$ cat config.mk
export PLATFORM = asap7
export DESIGN_NAME = axil_uart
export DESIGN_NICKNAME = d
export VERILOG_FILES = /design/src/rtl/axil_uart_pkg.sv /design/src/rtl/axil_uart_fifo.sv /design/src/rtl/axil_uart.sv
export SDC_FILE = /design/constraint.sdc
export NUM_CORES = 1
export LEC_CHECK = 0
export ABC_AREA = 1
export BUFFER_PORTS_ARGS = -buffer_cell BUFx2_ASAP7_75t_R
export CAP_MARGIN = 10
export CORE_UTILIZATION = 60
export CORNER = TC
export DETAILED_ROUTE_END_ITERATION = 12
export GPL_ROUTABILITY_DRIVEN = 0
export PLACE_DENSITY = 0.81
export SYNTH_ARGS = -nofsm -noshare
export SYNTH_HDL_FRONTEND = slang
export SYNTH_SLANG_ARGS = --single-unit
$ cat constraint.sdc
# times in ps, capacitances in fF
create_clock -name CLK -period 400 [get_ports CLK]
set_input_delay 100 -clock CLK [delete_from_list [all_inputs] [get_ports CLK]]
set_output_delay 100 -clock CLK [all_outputs]
set_load 1 [all_outputs]
$ cat src/rtl/axil_uart_pkg.sv
// Shared register map, status bit positions and engine state encoding
// for the AXI4-Lite UART.
package axil_uart_pkg;

  localparam logic [3:0] REG_RX   = 4'h0;
  localparam logic [3:0] REG_TX   = 4'h4;
  localparam logic [3:0] REG_STAT = 4'h8;
  localparam logic [3:0] REG_CTRL = 4'hC;

  localparam int STAT_RX_VALID  = 0;
  localparam int STAT_RX_FULL   = 1;
  localparam int STAT_TX_EMPTY  = 2;
  localparam int STAT_TX_FULL   = 3;
  localparam int STAT_OVERRUN   = 5;
  localparam int STAT_FRAME_ERR = 6;

  localparam logic [1:0] RESP_OKAY = 2'b00;

  typedef enum logic [1:0] {
    IDLE  = 2'd0,
    START = 2'd1,
    DATA  = 2'd2,
    STOP  = 2'd3
  } eng_state_e;

endpackage

$ cat src/rtl/axil_uart_fifo.sv
// Synchronous FIFO with show-ahead read data and a synchronous clear.
// Pointers carry one extra wrap bit so full/empty need no extra state.
module sync_fifo #(
  parameter int WIDTH = 8,
  parameter int DEPTH = 16
) (
  input  logic                     CLK,
  input  logic                     RST,
  input  logic                     clr,
  input  logic                     push,
  input  logic [WIDTH-1:0]         wdata,
  input  logic                     pop,
  output logic [WIDTH-1:0]         rdata,
  output logic                     full,
  output logic                     empty,
  output logic [$clog2(DEPTH):0]   count
);

  localparam int AW = $clog2(DEPTH);

  logic [WIDTH-1:0] mem [DEPTH];
  logic [AW:0]      wr_ptr;
  logic [AW:0]      rd_ptr;
  logic             do_push;
  logic             do_pop;

  assign empty = (wr_ptr == rd_ptr);
  assign full  = (wr_ptr[AW] != rd_ptr[AW]) && (wr_ptr[AW-1:0] == rd_ptr[AW-1:0]);
  assign count = wr_ptr - rd_ptr;
  assign rdata = mem[rd_ptr[AW-1:0]];

  // A pop frees the slot in the same cycle, so a full FIFO still accepts a push.
  assign do_pop  = pop && !empty;
  assign do_push = push && (!full || do_pop);

  always_ff @(posedge CLK) begin
    if (RST || clr) begin
      wr_ptr <= '0;
      rd_ptr <= '0;
    end else begin
      if (do_push) wr_ptr <= wr_ptr + (AW+1)'(1);
      if (do_pop)  rd_ptr <= rd_ptr + (AW+1)'(1);
    end
  end

  always_ff @(posedge CLK) begin
    if (do_push) mem[wr_ptr[AW-1:0]] <= wdata;
  end

endmodule

$ cat src/rtl/axil_uart.sv
// AXI4-Lite slave UART: RX/TX byte FIFOs, status/control registers and
// 8N1 serial engines running off a fixed baud divider.
module axil_uart #(
  parameter int BAUD_DIV   = 868,
  parameter int FIFO_DEPTH = 16
) (
  input  logic        CLK,
  input  logic        RST,
  input  logic [3:0]  ARADDR,
  input  logic        ARVALID,
  output logic        ARREADY,
  output logic [31:0] RDATA,
  output logic [1:0]  RRESP,
  output logic        RVALID,
  input  logic        RREADY,
  input  logic [3:0]  AWADDR,
  input  logic        AWVALID,
  output logic        AWREADY,
  input  logic [31:0] WDATA,
  input  logic [3:0]  WSTRB,
  input  logic        WVALID,
  output logic        WREADY,
  output logic [1:0]  BRESP,
  output logic        BVALID,
  input  logic        BREADY,
  output logic        TXD,
  input  logic        RXD
);
  import axil_uart_pkg::*;

  localparam int CW   = $clog2(BAUD_DIV);
  localparam int HALF = BAUD_DIV / 2;
  localparam int FW   = $clog2(FIFO_DEPTH);

  // Handshake rule on every channel: a transfer happens on the rising edge
  // where VALID and READY are both high; VALID never drops before that edge.
  logic        arready_q, rvalid_q, awready_q, bvalid_q;
  logic [31:0] rdata_q, rd_mux, stat;
  logic [3:0]  ar_reg, aw_reg;
  logic        ar_hs, wr_hs, stat_clr;
  logic        overrun, frame_err, overrun_set, frame_set;

  logic        tx_push, tx_pop, tx_clr, tx_full, tx_empty;
  logic [7:0]  tx_rdata;
  logic [FW:0] tx_count;
  logic        rx_push, rx_pop, rx_clr, rx_full, rx_empty;
  logic [7:0]  rx_rdata;
  logic [FW:0] rx_count;

  assign ar_reg   = {ARADDR[3:2], 2'b00};
  assign aw_reg   = {AWADDR[3:2], 2'b00};
  assign ar_hs    = ARVALID && arready_q;
  assign wr_hs    = AWVALID && WVALID && awready_q;
  assign stat_clr = ar_hs && (ar_reg == REG_STAT);
  assign rx_pop   = ar_hs && (ar_reg == REG_RX);
  assign tx_push  = wr_hs && (aw_reg == REG_TX) && WSTRB[0];
  assign tx_clr   = wr_hs && (aw_reg == REG_CTRL) && WDATA[0];
  assign rx_clr   = wr_hs && (aw_reg == REG_CTRL) && WDATA[1];

  always_comb begin
    stat                 = '0;
    stat[STAT_RX_VALID]  = !rx_empty;
    stat[STAT_RX_FULL]   = rx_full;
    stat[STAT_TX_EMPTY]  = tx_empty;
    stat[STAT_TX_FULL]   = tx_full;
    stat[STAT_OVERRUN]   = overrun;
    stat[STAT_FRAME_ERR] = frame_err;
  end

  always_comb begin
    rd_mux = '0;
    case (ar_reg)
      REG_RX:   rd_mux = rx_empty ? 32'h0 : {24'h0, rx_rdata};
      REG_STAT: rd_mux = stat;
      default:  rd_mux = '0;
    endcase
  end

  always_ff @(posedge CLK) begin
    if (RST) begin
      arready_q <= 1'b0;
      rvalid_q  <= 1'b0;
      rdata_q   <= '0;
      awready_q <= 1'b0;
      bvalid_q  <= 1'b0;
    end else begin
      arready_q <= ARVALID && !arready_q && !rvalid_q;
      if (ar_hs) begin
        rvalid_q <= 1'b1;
        rdata_q  <= rd_mux;
      end else if (RREADY) begin
        rvalid_q <= 1'b0;
      end
      awready_q <= AWVALID && WVALID && !bvalid_q && !awready_q;
      if (wr_hs)       bvalid_q <= 1'b1;
      else if (BREADY) bvalid_q <= 1'b0;
    end
  end

  // A new error in the same cycle as the status read survives the clear.
  always_ff @(posedge CLK) begin
    if (RST) begin
      overrun   <= 1'b0;
      frame_err <= 1'b0;
    end else begin
      if (overrun_set)   overrun <= 1'b1;
      else if (stat_clr) overrun <= 1'b0;
      if (frame_set)     frame_err <= 1'b1;
      else if (stat_clr) frame_err <= 1'b0;
    end
  end

  assign ARREADY = arready_q;
  assign RVALID  = rvalid_q;
  assign RDATA   = rdata_q;
  assign RRESP   = RESP_OKAY;
  assign AWREADY = awready_q;
  assign WREADY  = awready_q;
  assign BVALID  = bvalid_q;
  assign BRESP   = RESP_OKAY;

  sync_fifo #(.WIDTH(8), .DEPTH(FIFO_DEPTH)) u_tx_fifo (
    .CLK(CLK), .RST(RST), .clr(tx_clr), .push(tx_push), .wdata(WDATA[7:0]),
    .pop(tx_pop), .rdata(tx_rdata), .full(tx_full), .empty(tx_empty), .count(tx_count)
  );

  logic [7:0]  rx_shift;

  sync_fifo #(.WIDTH(8), .DEPTH(FIFO_DEPTH)) u_rx_fifo (
    .CLK(CLK), .RST(RST), .clr(rx_clr), .push(rx_push), .wdata(rx_shift),
    .pop(rx_pop), .rdata(rx_rdata), .full(rx_full), .empty(rx_empty), .count(rx_count)
  );

  // ---------------- TX engine ----------------
  eng_state_e  tx_state, tx_next;
  logic [CW-1:0] tx_cnt;
  logic [2:0]  tx_bit;
  logic [7:0]  tx_shift;
  logic        tx_line, txd_q, tx_baud_done;

  assign tx_baud_done = (tx_cnt == CW'(BAUD_DIV - 1));

  always_ff @(posedge CLK) begin
    if (RST) tx_state <= IDLE;
    else     tx_state <= tx_next;
  end

  always_comb begin
    tx_next = tx_state;
    case (tx_state)
      IDLE:    if (!tx_empty) tx_next = START;
      START:   if (tx_baud_done) tx_next = DATA;
      DATA:    if (tx_baud_done && (tx_bit == 3'd7)) tx_next = STOP;
      STOP:    if (tx_baud_done) tx_next = tx_empty ? IDLE : START;
      default: tx_next = IDLE;
    endcase
  end

  always_comb begin
    tx_pop  = 1'b0;
    tx_line = 1'b1;
    case (tx_state)
      IDLE:    tx_pop = !tx_empty;
      START:   tx_line = 1'b0;
      DATA:    tx_line = tx_shift[0];
      STOP:    tx_pop = tx_baud_done && !tx_empty;
      default: tx_line = 1'b1;
    endcase
  end

  // TXD is registered, so the start bit lands one edge after the FIFO pop.
  always_ff @(posedge CLK) begin
    if (RST) begin
      txd_q    <= 1'b1;
      tx_cnt   <= '0;
      tx_bit   <= '0;
      tx_shift <= '0;
    end else begin
      txd_q <= tx_line;
      if (tx_pop) begin
        tx_shift <= tx_rdata;
        tx_cnt   <= '0;
        tx_bit   <= '0;
      end else if (tx_state != IDLE) begin
        if (tx_baud_done) begin
          tx_cnt <= '0;
          if (tx_state == DATA) begin
            tx_shift <= {1'b0, tx_shift[7:1]};
            tx_bit   <= tx_bit + 3'd1;
          end
        end else begin
          tx_cnt <= tx_cnt + CW'(1);
        end
      end
    end
  end

  assign TXD = txd_q;

  // ---------------- RX engine ----------------
  eng_state_e  rx_state, rx_next;
  logic [CW-1:0] rx_cnt;
  logic [2:0]  rx_bit;
  logic        rx_meta, rx_sync, rx_prev;
  logic        rx_baud_done, rx_half_done, rx_tick, rx_stop_sample;

  assign rx_baud_done = (rx_cnt == CW'(BAUD_DIV - 1));
  assign rx_half_done = (rx_cnt == CW'(HALF - 1));
  assign rx_tick      = (rx_state == START) ? rx_half_done : rx_baud_done;

  always_ff @(posedge CLK) begin
    if (RST) rx_state <= IDLE;
    else     rx_state <= rx_next;
  end

  always_comb begin
    rx_next = rx_state;
    case (rx_state)
      IDLE:    if (rx_prev && !rx_sync) rx_next = START;
      START:   if (rx_half_done) rx_next = rx_sync ? IDLE : DATA;
      DATA:    if (rx_baud_done && (rx_bit == 3'd7)) rx_next = STOP;
      STOP:    if (rx_baud_done) rx_next = IDLE;
      default: rx_next = IDLE;
    endcase
  end

  always_comb begin
    rx_stop_sample = (rx_state == STOP) && rx_baud_done;
    rx_push        = rx_stop_sample && rx_sync;
    frame_set      = rx_stop_sample && !rx_sync;
    overrun_set    = rx_push && rx_full && !rx_pop && !rx_clr;
  end

  always_ff @(posedge CLK) begin
    if (RST) begin
      rx_meta  <= 1'b1;
      rx_sync  <= 1'b1;
      rx_prev  <= 1'b1;
      rx_cnt   <= '0;
      rx_bit   <= '0;
      rx_shift <= '0;
    end else begin
      rx_meta <= RXD;
      rx_sync <= rx_meta;
      rx_prev <= rx_sync;
      if (rx_state == IDLE) begin
        rx_cnt <= '0;
        rx_bit <= '0;
      end else if (rx_tick) begin
        rx_cnt <= '0;
        if (rx_state == DATA) begin
          rx_shift <= {rx_sync, rx_shift[7:1]};
          rx_bit   <= rx_bit + 3'd1;
        end
      end else begin
        rx_cnt <= rx_cnt + CW'(1);
      end
    end
  end

  logic unused_bits;
  assign unused_bits = ^{ARADDR[1:0], AWADDR[1:0], WDATA[31:8], WSTRB[3:1], tx_count, rx_count};

endmodule
==> summary.log, run 1 <==
INFO  outcome        status=finished clean
INFO  grt            overflow=0
INFO  power_and_ir_drop power_per_cell_area=7140mW/mm²
INFO  synth          average_cell_area_after_synthesis=0.121µm²
INFO  min_path       hold_depth=2
INFO  critical_path  critical_path_required=475ps
INFO  critical_path  series_of_cell_instances_along_the_critical_path=AND2x4 -> NOR2x1 -> INVx1 -> NAND2x1 -> AOI21x1 -> BUFx3 -> NAND3x1 -> NOR2x1 -> NOR2x1
INFO  synth          synth_top_cell_area_share=0.337
INFO  critical_path  timing.critical_path.buf_inv=2
INFO  place          port_buffers=34
INFO  die            core_region_area=495µm²
INFO  cts            cts_num_sinks=348
INFO  critical_path  worstSetupStartpointType=flop
INFO  sta            fin_hold_ws=28.2ps
INFO  sta            setup_slack=29.2ps
INFO  die            design.die.area=595µm²
INFO  detailed_routing postRouteAntennaNets=0
INFO  run            cap_violations=0
INFO  grt            grt_overall_usage=0.118
INFO  grt            grt_pass1_vias=18,300
INFO  critical_path  worst_case_reg_to_reg_path_depth=9
INFO  sta            max_freq=2700MHz
INFO  synth          synth_seq_cells=348
INFO  detailed_routing routed_wl=5810µm
INFO  finish         number_of_nets_at_the_end_of_the_flow=2,493
INFO  cts            htree_num_levels=1
INFO  detailed_routing dr.pass1.iters=4
INFO  place          hpwl_dp=3870µm
INFO  sta            setup_viol=0
INFO  sta            timing.clock.skew=9.92ps
INFO  cts            root_buffer=BUFx8
INFO  grt            maximum_number_of_pins_on_one_net_before_global_route_repair=72
INFO  finish         layout_common_cells=INVx1, NOR2x1, DFFHQNx1
INFO  finish         mostFrequentLayoutCell=INVx1
INFO  sta            final.period_utilization=0.927
INFO  cts            cts_hold_repair.buffers=0
INFO  synth          netlist.top_cell.by_area=DFFHQNx1
INFO  synth          post_synth_main_area_contributors=DFFHQNx1, NOR2x1, AOI21x1
INFO  finish         share_of_layout_cells_above_drive_strength_1=0.131
INFO  die            die-height=24.4µm
INFO  sta            headroom_to_the_max_slew_limit=0.281
INFO  grt            grt_use_m3=0.257
INFO  critical_path  path_depth=9
INFO  cts            cts-resized-gates=0
INFO  synth          syn_area=301µm²
INFO  sta            final_hold_viol_count=0
INFO  die            die_width=24.4µm
INFO  cts            clk_buf_depth=3
INFO  detailed_routing route.vias.total=19,600
INFO  cts            postCtsSetupRepairBufs=0
INFO  critical_path  critical_path.top_delay_family=simple AND/OR/NAND/NOR gates
INFO  critical_path  crit_slowest_cell=DFFHQNx1
INFO  synth          postSynthCellCount=2,480
INFO  cts            cts.reportedPaths.clkPinSlew=18ps
INFO  sta            fin_tns_setup=0ps
INFO  die            design.portCount=94
INFO  grt            grt_most_used_layer=M2
INFO  sta            rsz_0062_raised_after_global_routing=no
INFO  min_path       class_of_the_tightest_hold_or_removal_check=in2reg
INFO  power_and_ir_drop ir_worst_vdd=4.57mV
INFO  detailed_routing drc=0
INFO  critical_path  worstPathArrival=446ps
INFO  finish         antenna-diode-count=0
INFO  detailed_routing detail_route.vias_per_cell=7.47
INFO  critical_path  slowest_delay=73ps
INFO  die            std_cell_rows=82
INFO  sta            tightest_pin_transition=230ps
INFO  place          pre_cts_ws=-0.165ps
INFO  synth          synth-seq-area-share=0.337
INFO  detailed_routing drtIter0Drc=434
INFO  synth          ys_warn_count=1
INFO  power_and_ir_drop power_leakage=293nW
INFO  detailed_routing drt-wirelength-per-cell=2.22µm
INFO  finish         syn2layout_area_growth=2.74%
INFO  cts            cts_tree=done
INFO  critical_path  crit_type=reg2reg
INFO  sta            finalCriticalPeriod=371ps
INFO  synth          ys_types=39
INFO  cts            worst_skew_pair.late_latency=94ps
INFO  grt            grt_util_m4=0.0210
INFO  sta            maxSlewViolCount=0
INFO  grt            grt_first_pass_wirelength=9120µm
INFO  die            initial_core_utilization=0.608
INFO  critical_path  path_common_cell=NOR2x1
INFO  cts            tritoncts.num_buffers=21
INFO  critical_path  critPathMaxFanout=8
INFO  grt            gr-usage-m2=0.274
INFO  critical_path  worstSetupEndpointType=flop
==> Yosys cell counts (all sizes together) <==
| cell type | number |
|---|---|
| AND2 | 34 |
| AND3 | 43 |
| AND4 | 3 |
| AND5 | 1 |
| AO21 | 142 |
| AO32 | 1 |
| AOI21 | 224 |
| AOI22 | 8 |
| BUF | 189 |
| DFFHQN | 348 |
| INV | 364 |
| NAND2 | 270 |
| NAND3 | 145 |
| NOR2 | 357 |
| NOR3 | 13 |
| OA21 | 94 |
| OA211 | 1 |
| OA22 | 1 |
| OAI21 | 182 |
| OAI22 | 9 |
| OR2 | 1 |
| OR3 | 21 |
| OR4 | 1 |
| OR5 | 1 |
| TIELO | 1 |
| XNOR2 | 10 |
| XOR2 | 16 |
==> routing by layer <==
layer  routed length [µm]  part of all wire
M7                      0                 0
M6                      0                 0
M5                     95             0.016
M4                    601              0.10
M3                   3020              0.52
M2                   2100              0.36
==> flip-flops by register name, summed over array words and instances (netlist names), 5 cells and up, named ones only <==
name	count
tx_cnt	10
u_tx_fifo.mem	128
RDATA	8
rx_shift	8
u_tx_fifo.wr_ptr	5
u_rx_fifo.mem	128
u_rx_fifo.rd_ptr	5
u_tx_fifo.rd_ptr	5
rx_cnt	10
u_rx_fifo.wr_ptr	5
tx_shift	8
==> cell type report <==
type	count	area (µm²)
Clock buffer	29	7.58
Tap cell	164	4.78
Multi-Input combinational cell	1578	167
Tie cell	28	1.22
Timing Repair Buffer	100	9.48
Clock inverter	7	0.948
Inverter	364	16.1
Fill cell	2496	186
Sequential cell	348	102
==> through the flow <==
step / power [mW] / instances / util / instance area [µm²]
detailed placement: 1.45 / 2582 / 0.607 / 300
global route: 2.25 / 2618 / 0.624 / 309
floorplan: 1.41 / 2507 / - / 302
global placement: 1.44 / 2582 / 0.607 / 300
CTS: 2.21 / 2618 / 0.624 / 309
finish: 2.21 / 2618 / 0.624 / 309
==> path summary, 6_finish.rpt <==
path	startpoint	to	slack, ps
setup reg to reg	tx_state[1]$_SDFFE_PP0P_	u_tx_fifo.mem[9][3]$_DFFE_PP_	29
hold reg to reg	rx_meta$_SDFF_PP1_	rx_sync$_SDFF_PP1_	46
setup / recovery	tx_state[1]$_SDFFE_PP0P_	u_tx_fifo.mem[9][3]$_DFFE_PP_	29
hold / removal	RXD	rx_meta$_SDFF_PP1_	28
==> power breakdown <==
group,leakage [nW],switching [mW],internal (mW)
Sequential,76.2,0.0164,1.06
Clock,12.7,0.383,0.407
Combinational,204,0.214,0.121
Total,293,0.613,1.59
==> worst reg2reg max path, stage delays in order (launching register included) <==
cell and delay [ps]:
DFFHQNx1 73, AND2x4 38, NOR2x1 24, INVx1 19, NAND2x1 21, AOI21x1 30, BUFx3 42, NAND3x1 60
NOR2x1 33, NOR2x1 14
==> cells by family (layout without fill, tap and decap cells) <==
group / after synthesis / count (layout) / synth area share
flops: 348 / 348 / 0.337
compound gates: 662 / 662 / 0.240
simple gates: 890 / 890 / 0.302
buf+inv: 553 / 500 / 0.106
xor+xnor: 26 / 26 / 0.0140
other cells: 1 / 28 / 0.000145
Note: power is estimated with default switching activity, not from simulation.
==> run 2: changes to the inputs <==
--- a/config.mk
+++ b/config.mk
@@ -7,7 +7,7 @@
 export LEC_CHECK = 0
 export ABC_AREA = 1
 export BUFFER_PORTS_ARGS = -buffer_cell BUFx2_ASAP7_75t_R
-export CAP_MARGIN = 10
+export CAP_MARGIN = 25
 export CORE_UTILIZATION = 60
 export CORNER = TC
 export DETAILED_ROUTE_END_ITERATION = 12
==> constraint.sdc (replaced) <==
# times in ps, capacitances in fF
create_clock -name CLK -period 350 [get_ports CLK]
set_input_delay 87.5 -clock CLK [delete_from_list [all_inputs] [get_ports CLK]]
set_output_delay 87.5 -clock CLK [all_outputs]
set_load 1 [all_outputs]
==> summary.log, run 2 (synthesized netlist as in run 1, its figures left out) <==
INFO  die            core_region_area=495µm² [unchanged]
INFO  cts            clk_buf_depth=3 [unchanged]
INFO  finish         antenna-diode-count=0 [unchanged]
INFO  power_and_ir_drop power_per_cell_area=8120mW/mm² [+14%]
INFO  cts            cts.reportedPaths.clkPinSlew=16ps [about the same]
INFO  detailed_routing m2_routed_length=2060µm [-2.0%]
INFO  finish         nFillCells=2,459 [-1.5%]
INFO  detailed_routing m4RoutedLength=597µm [-0.67%]
INFO  cts            htree_num_levels=1 [unchanged]
INFO  finish         multi_input_area=167µm² [unchanged]
INFO  critical_path  timing.critical_path.buf_inv=2 [unchanged]
INFO  critical_path  path_depth=9 [unchanged]
INFO  die            die_width=24.4µm [unchanged]
INFO  place          instance_area_at_placement=306µm² [+1.7%]
INFO  sta            maxSlewViolCount=0 [unchanged]
INFO  grt            maximum_number_of_pins_on_one_net_before_global_route_repair=72 [unchanged]
INFO  critical_path  critical_path_required=433ps [-43 ps]
INFO  critical_path  worstSetupEndpointType=flop
INFO  sta            final.period_utilization=0.969 [+0.0418]
INFO  sta            finalCriticalPeriod=339ps [-31.7 ps]
INFO  place          hpwl_dp=4030µm [+4.0%]
INFO  sta            setup_slack=10.9ps [-18.3 ps]
INFO  detailed_routing dr.pass1.iters=4 [unchanged]
INFO  grt            grt_first_pass_wirelength=9330µm [+2.3%]
INFO  critical_path  critPathMaxFanout=20 [+12]
INFO  finish         final_core_util=0.636 [+0.0121]
INFO  critical_path  path_common_cell=NAND3x1
INFO  sta            rsz_0062_raised_after_global_routing=no
INFO  critical_path  crit_slowest_cell=DFFHQNx1
INFO  finish         postLayoutCellArea=315µm² [+1.9%]
INFO  die            design.die.area=595µm² [unchanged]
INFO  die            die-height=24.4µm [unchanged]
INFO  sta            headroom_to_the_max_slew_limit=0.495 [+0.214]
INFO  critical_path  critical_path.top_delay_family=simple AND/OR/NAND/NOR gates
INFO  outcome        status=finished clean
INFO  detailed_routing drtIter0Drc=294 [-32%]
INFO  grt            grt_overall_usage=0.120 [+0.00262]
INFO  die            design.portCount=94 [unchanged]
INFO  critical_path  slowest_delay=71ps [-2 ps]
INFO  die            std_cell_rows=82 [unchanged]
INFO  finish         share_of_layout_cells_above_drive_strength_1=0.150 [+0.0184]
INFO  sta            final_hold_viol_count=0 [unchanged]
INFO  cts            tritoncts.num_buffers=21 [unchanged]
INFO  sta            timing.clock.skew=9.49ps [-0.430 ps]
INFO  cts            worst_skew_pair.late_latency=92ps [-2 ps]
INFO  place          pre_cts_ws=-12.4ps [-12.2 ps]
INFO  critical_path  worst_case_reg_to_reg_path_depth=9 [unchanged]
INFO  finish         finish.cell_count_without_fillers=2,670 [+2.0%]
INFO  sta            setup_viol=0 [unchanged]
INFO  cts            cts_num_sinks=348 [unchanged]
INFO  sta            max_freq=2950MHz [+9.4%]
INFO  run            cap_violations=0 [unchanged]
INFO  detailed_routing drt-wirelength-per-cell=2.20µm [-0.80%]
INFO  grt            grt_most_used_layer=M2
INFO  die            initial_core_utilization=0.608 [unchanged]
INFO  grt            grt_use_m3=0.265 [+0.00768]
INFO  grt            gr-usage-m2=0.275 [+0.00100]
INFO  detailed_routing detail_route.vias_per_cell=7.45 [-0.26%]
INFO  grt            overflow=0 [unchanged]
INFO  finish         sequential_cell_area=102µm² [about the same]
INFO  detailed_routing routed_wl=5880µm [+1.2%]
INFO  sta            tightest_pin_transition=162ps [-68.3 ps]
INFO  power_and_ir_drop power_leakage=308nW [+4.9%]
INFO  place          place_inst=2,629 [+1.8%]
INFO  detailed_routing postRouteAntennaNets=0 [unchanged]
INFO  detailed_routing route.vias.total=19,900 [+1.7%]
INFO  critical_path  worstSetupStartpointType=flop
INFO  grt            grt_pass1_vias=18,700 [+1.9%]
INFO  grt            grt_util_m4=0.0194 [-0.00164]
INFO  min_path       class_of_the_tightest_hold_or_removal_check=in2reg
INFO  detailed_routing drc=0 [unchanged]
INFO  detailed_routing m3WireLength=3080µm [+2.0%]
INFO  finish         number_of_nets_at_the_end_of_the_flow=2,544 [+2.0%]
INFO  power_and_ir_drop ir_worst_vdd=4.00mV [-12%]
INFO  critical_path  worstPathArrival=422ps [-24 ps]
INFO  min_path       hold_depth=2 [unchanged]
INFO  finish         syn2layout_area_growth=4.73%
INFO  critical_path  series_of_cell_instances_along_the_critical_path=NOR2x2 -> NAND3x1 -> NOR2x1 -> NAND3x2 -> BUFx3 -> NOR3x1 -> BUFx6f -> NAND3x1 -> NAND2x1
INFO  critical_path  crit_type=reg2reg
INFO  cts            cts_tree=done
INFO  place          port_buffers=34 [unchanged]
INFO  cts            root_buffer=BUFx8
INFO  finish         mostFrequentLayoutCell=INVx1
INFO  finish         layout_common_cells=INVx1, NOR2x1, DFFHQNx1
## run 2: per-stage QoR
step / TNS, ps / hold slack, ps / power, mW
2_1_floorplan: 0 / 45.7 / 1.61
3_3_place_gp: -246 / 45.7 / 1.66
3_5_place_dp: -523 / 46.4 / 1.66
4_1_cts: 0 / 10.8 / 2.56
5_1_grt: 0 / 11.4 / 2.61
6_report: 0 / 16.4 / 2.56
## run 2: final timing paths
| path | startpoint | end | slack (ps) |
|---|---|---|---|
| worst max register to register | rx_cnt[1]$_SDFF_PP0_ | u_rx_fifo.mem[9][0]$_DFFE_PP_ | 11 |
| worst max-delay path | rx_cnt[1]$_SDFF_PP0_ | u_rx_fifo.mem[9][0]$_DFFE_PP_ | 11 |
| worst min register to register | rx_meta$_SDFF_PP1_ | rx_sync$_SDFF_PP1_ | 42 |
| worst min-delay path | RST | rx_state[1]$_SDFFE_PP0P_ | 16 |
## run 2: area by class of cell
class | instances | area share
clock buffers | 34 | 0.0269
clock inverters | 3 | 0.00157
repair buffers | 151 | 0.0476
multi-input cells | 1578 | 0.531
inverters | 364 | 0.0511
tie cells | 28 | 0.00389
flip-flops and latches | 348 | 0.322
well taps | 164 | 0.0152
## run 2: repair_timing
action,4_1_cts,5_1_grt
gates resized for setup,0,1
endpoints found under the setup margin,0,49
hold endpoints to repair,0,0
hold buffers,0,0
setup buffers,0,4
## run 2: where the power goes
part	total, mW	internal, mW	switching (mW)
registers	1.24	1.22	0.0178
logic	0.388	0.142	0.246
clock network	0.933	0.508	0.425
total	2.56	1.87	0.688
## run 2: per-layer routing
metal,vias to the layer above,part of all wire
M1,7804,-
M2,11000,0.35
M3,1035,0.52
M4,109,0.10
M5,0,0.025
M6,0,0
M7,-,0
==> run 3: changes to the inputs <==
--- a/config.mk
+++ b/config.mk
@@ -15,4 +15,6 @@
 export PLACE_DENSITY = 0.81
 export SYNTH_ARGS = -nofsm -noshare
 export SYNTH_HDL_FRONTEND = slang
+export SYNTH_HIERARCHICAL = 1
+export SYNTH_MINIMUM_KEEP_SIZE = 0
 export SYNTH_SLANG_ARGS = --single-unit
==> constraint.sdc (replaced) <==
# times in ps, capacitances in fF
create_clock -name CLK -period 350 [get_ports CLK]
set_input_delay 87.5 -clock CLK [delete_from_list [all_inputs] [get_ports CLK]]
set_output_delay 87.5 -clock CLK [all_outputs]
set_load 0.5 [all_outputs]
==> summary.log, run 3 <==
INFO  die            initial_core_utilization=0.604 [-0.00385]
INFO  power_and_ir_drop ir_worst_vdd=3.50mV [-13%]
INFO  finish         share_of_layout_cells_above_drive_strength_1=0.146 [-0.00404]
INFO  critical_path  worst_case_reg_to_reg_path_depth=14 [+5]
INFO  finish         nFillCells=2,467 [+0.33%]
INFO  sta            maxSlewViolCount=0 [unchanged]
INFO  cts            clk_buf_depth=3 [unchanged]
INFO  power_and_ir_drop clock_power_share=0.424 [+0.059]
INFO  critical_path  crit_type=reg2reg
INFO  detailed_routing postRouteAntennaNets=0 [unchanged]
INFO  detailed_routing detail_route.vias_per_cell=7.38 [-1.0%]
INFO  detailed_routing drtIter0Drc=344 [+17%]
INFO  critical_path  worstReg2RegEnd=u_tx_fifo/mem[3][2]$_DFFE_PP_
INFO  min_path       whs_endpoint=ARREADY$_SDFF_PP0_
INFO  sta            final.period_utilization=0.987 [+0.0184]
INFO  die            die-height=24.8µm [+1.6%]
INFO  place          pre_cts_ws=2.73ps [+15.1 ps]
INFO  grt            grt_first_pass_wirelength=9390µm [+0.64%]
INFO  grt            overflow=0 [unchanged]
INFO  synth          postSynthCellCount=2,534 [+2.2%]
INFO  critical_path  worstPathArrival=425ps [+3 ps]
INFO  die            design.portCount=94 [unchanged]
INFO  critical_path  worstSetupEndpointType=flop
INFO  sta            max_freq=2890MHz [-1.9%]
INFO  die            design.die.area=614µm² [+3.2%]
INFO  cts            worst_skew_pair.late_latency=94ps [+2 ps]
INFO  power_and_ir_drop power_leakage=322nW [+4.7%]
INFO  place          place_inst=2,675 [+1.7%]
INFO  sta            finalCriticalPeriod=346ps [+6.44 ps]
INFO  sta            tightest_pin_transition=158ps [-3.61 ps]
INFO  finish         layout_common_cells=INVx1, DFFHQNx1, AO21x1
INFO  critical_path  critPathMaxFanout=8 [-60%]
INFO  place          port_buffers=34 [unchanged]
INFO  critical_path  critical_path_required=429ps [-3 ps]
INFO  finish         syn2layout_area_growth=3.69%
INFO  synth          syn_area=311µm² [+3.5%]
INFO  sta            timing.clock.skew=11.8ps [+2.27 ps]
INFO  min_path       class_of_the_tightest_hold_or_removal_check=in2reg
INFO  power_and_ir_drop total_power=2.22mW [-13%]
INFO  power_and_ir_drop power.internal=1.72mW [-7.9%]
INFO  run            cap_violations=0 [unchanged]
INFO  critical_path  crit-reg2reg-launch=u_tx_fifo/wr_ptr[3]$_SDFFE_PP0P_
INFO  die            std_cell_rows=84 [+2.4%]
INFO  cts            root_buffer=BUFx8
INFO  grt            grt_pass1_vias=18,900 [+1.5%]
INFO  finish         antenna-diode-count=0 [unchanged]
INFO  cts            htree_num_levels=1 [unchanged]
INFO  power_and_ir_drop power_per_cell_area=6880mW/mm² [-15%]
INFO  min_path       hold_depth=2 [unchanged]
INFO  critical_path  r2r_setup_slack=4ps [-6 ps]
INFO  grt            grt_overall_usage=0.115 [-0.00493]
INFO  sta            final_hold_viol_count=0 [unchanged]
INFO  outcome        status=finished clean
INFO  detailed_routing drt-wirelength-per-cell=2.18µm [-0.93%]
INFO  critical_path  worstSetupStartpointType=flop
INFO  sta            rsz_0062_raised_after_global_routing=yes
INFO  min_path       min-delay-start=ARVALID
INFO  cts            cts_hold_repair.buffers=0 [unchanged]
INFO  sta            setup_viol=0 [unchanged]
INFO  place          hpwl_dp=4160µm [+3.2%]
INFO  sta            headroom_to_the_max_slew_limit=0.506 [+0.0113]
INFO  detailed_routing routed_wl=5940µm [+1.0%]
INFO  detailed_routing route.vias.total=20,100 [+0.95%]
INFO  power_and_ir_drop total_switching_power=0.500mW [-27%]
INFO  cts            cts_tree=done
INFO  cts            cts_num_sinks=348 [unchanged]
INFO  die            core_region_area=516µm² [+4.2%]
INFO  finish         finish.cell_count_without_fillers=2,723 [+2.0%]
INFO  synth          ys_warn_count=34 [+33]
INFO  cts            cts.reportedPaths.clkPinSlew=17ps [about the same]
INFO  detailed_routing drc=0 [unchanged]
INFO  power_and_ir_drop swShare=0.225 [-0.0440]
INFO  sta            setup_slack=4.46ps [-6.44 ps]
INFO  power_and_ir_drop power.combinational.fraction=0.038 [-0.114]
INFO  finish         number_of_nets_at_the_end_of_the_flow=2,592 [+1.9%]
INFO  finish         mostFrequentLayoutCell=INVx1
INFO  power_and_ir_drop power.sequential.fraction=0.538 [+0.055]
INFO  grt            maximum_number_of_pins_on_one_net_before_global_route_repair=62 [-14%]
INFO  die            die_width=24.8µm [+1.6%]
INFO  synth          average_cell_area_after_synthesis=0.123µm² [+1.3%]
INFO  detailed_routing dr.pass1.iters=4 [unchanged]
INFO  cts            tritoncts.num_buffers=21 [unchanged]
## run 3: cell types whose count changed in the layout (fill, tap and decap cells not counted), moves of 12 or more
cell | before | now
INVx1 | 354 | 381
OAI21x1 | 182 | 216
NOR2x1 | 349 | 226
NAND2x2 | 9 | 21
AND2x2 | 33 | 52
NAND3x1 | 144 | 209
AND3x1 | 43 | 57
OA21x2 | 94 | 39
BUFx3 | 80 | 99
AOI21x1 | 224 | 107
AO21x1 | 142 | 277
## run 3: worst max-delay path: stages, from the launching register on
cell      delay (ps)
DFFHQNx1          58
XNOR2x2           42
NAND2x2           16
NOR2x2            14
AND2x4            24
NOR2x2            13
NAND2x2           12
INVx4             15
INVx5             11
AOI21x1           14
BUFx6f            25
BUFx6f            24
BUFx16f           20
NAND3x1           11
NAND2x1           16
## run 3: cell type report
cell class                      count  area, µm²  area share
Multi-Input combinational cell   1584        171       0.530
Sequential cell                   348        102       0.314
Timing Repair Buffer              168       17.6      0.0547
Inverter                          389       17.2      0.0534
Clock buffer                       34       8.35      0.0259
Tap cell                          168       4.90      0.0152
Tie cell                           28       1.22     0.00379
Clock inverter                      4      0.729     0.00226
## run 3: metrics by stage
stage           util  setup TNS, ps  hold WS, ps  cell area [µm²]
2_1_floorplan      -          -1780         45.7              313
3_3_place_gp   0.605              0         46.1              312
3_5_place_dp   0.605              0         46.3              312
4_1_cts        0.623              0         4.61              321
5_1_grt        0.626           -129         8.20              323
6_report       0.626              0         14.0              323
## run 3: power groups by stage
stage	combinational [mW]	clock, mW	sequential [mW]
finish	0.0846	0.941	1.19
global route	0.0888	0.976	1.19
CTS	0.0828	0.942	1.20
detailed placement	0.0825	0	1.24
global placement	0.0813	0	1.24
floorplan	0.0758	0	1.23
## run 3: layer usage
metal / GRT usage / vias to the layer above / wire [µm]
M4: 0.0214 / 92 / 578
M3: 0.249 / 1023 / 3080
M7: 0 / - / 0
M2: 0.271 / 11000 / 2190
M6: 0 / 0 / 0
M1: - / 8000 / -
M5: 0.0143 / 0 / 96
## run 3: how the worst max path moves through the flow
| stage | from | endpoint | slack (ps) |
|---|---|---|---|
| 2_1_floorplan | u_tx_fifo/wr_ptr[1]$_SDFFE_PP0P_ | u_tx_fifo/mem[0][0]$_DFFE_PP_ | -16 |
| 3_3_place_gp | u_tx_fifo/wr_ptr[1]$_SDFFE_PP0P_ | u_tx_fifo/mem[0][7]$_DFFE_PP_ | 7 |
| 3_5_place_dp | u_tx_fifo/wr_ptr[3]$_SDFFE_PP0P_ | u_tx_fifo/mem[1][0]$_DFFE_PP_ | 3 |
| 4_1_cts | u_tx_fifo/rd_ptr[3]$_SDFFE_PP0P_ | u_tx_fifo/mem[0][3]$_DFFE_PP_ | 1 |
| 5_1_grt | u_tx_fifo/wr_ptr[3]$_SDFFE_PP0P_ | u_tx_fifo/mem[1][1]$_DFFE_PP_ | -5 |
| 6_report | u_tx_fifo/wr_ptr[3]$_SDFFE_PP0P_ | u_tx_fifo/mem[3][2]$_DFFE_PP_ | 4 |
## run 3: timing repair
item | in CTS | in global routing
setup buffers | 0 | 8
hold endpoints to repair | 0 | 0
gates cloned | 0 | 2
gates resized for setup | 1 | 2
setup endpoints to repair | 7 | 116
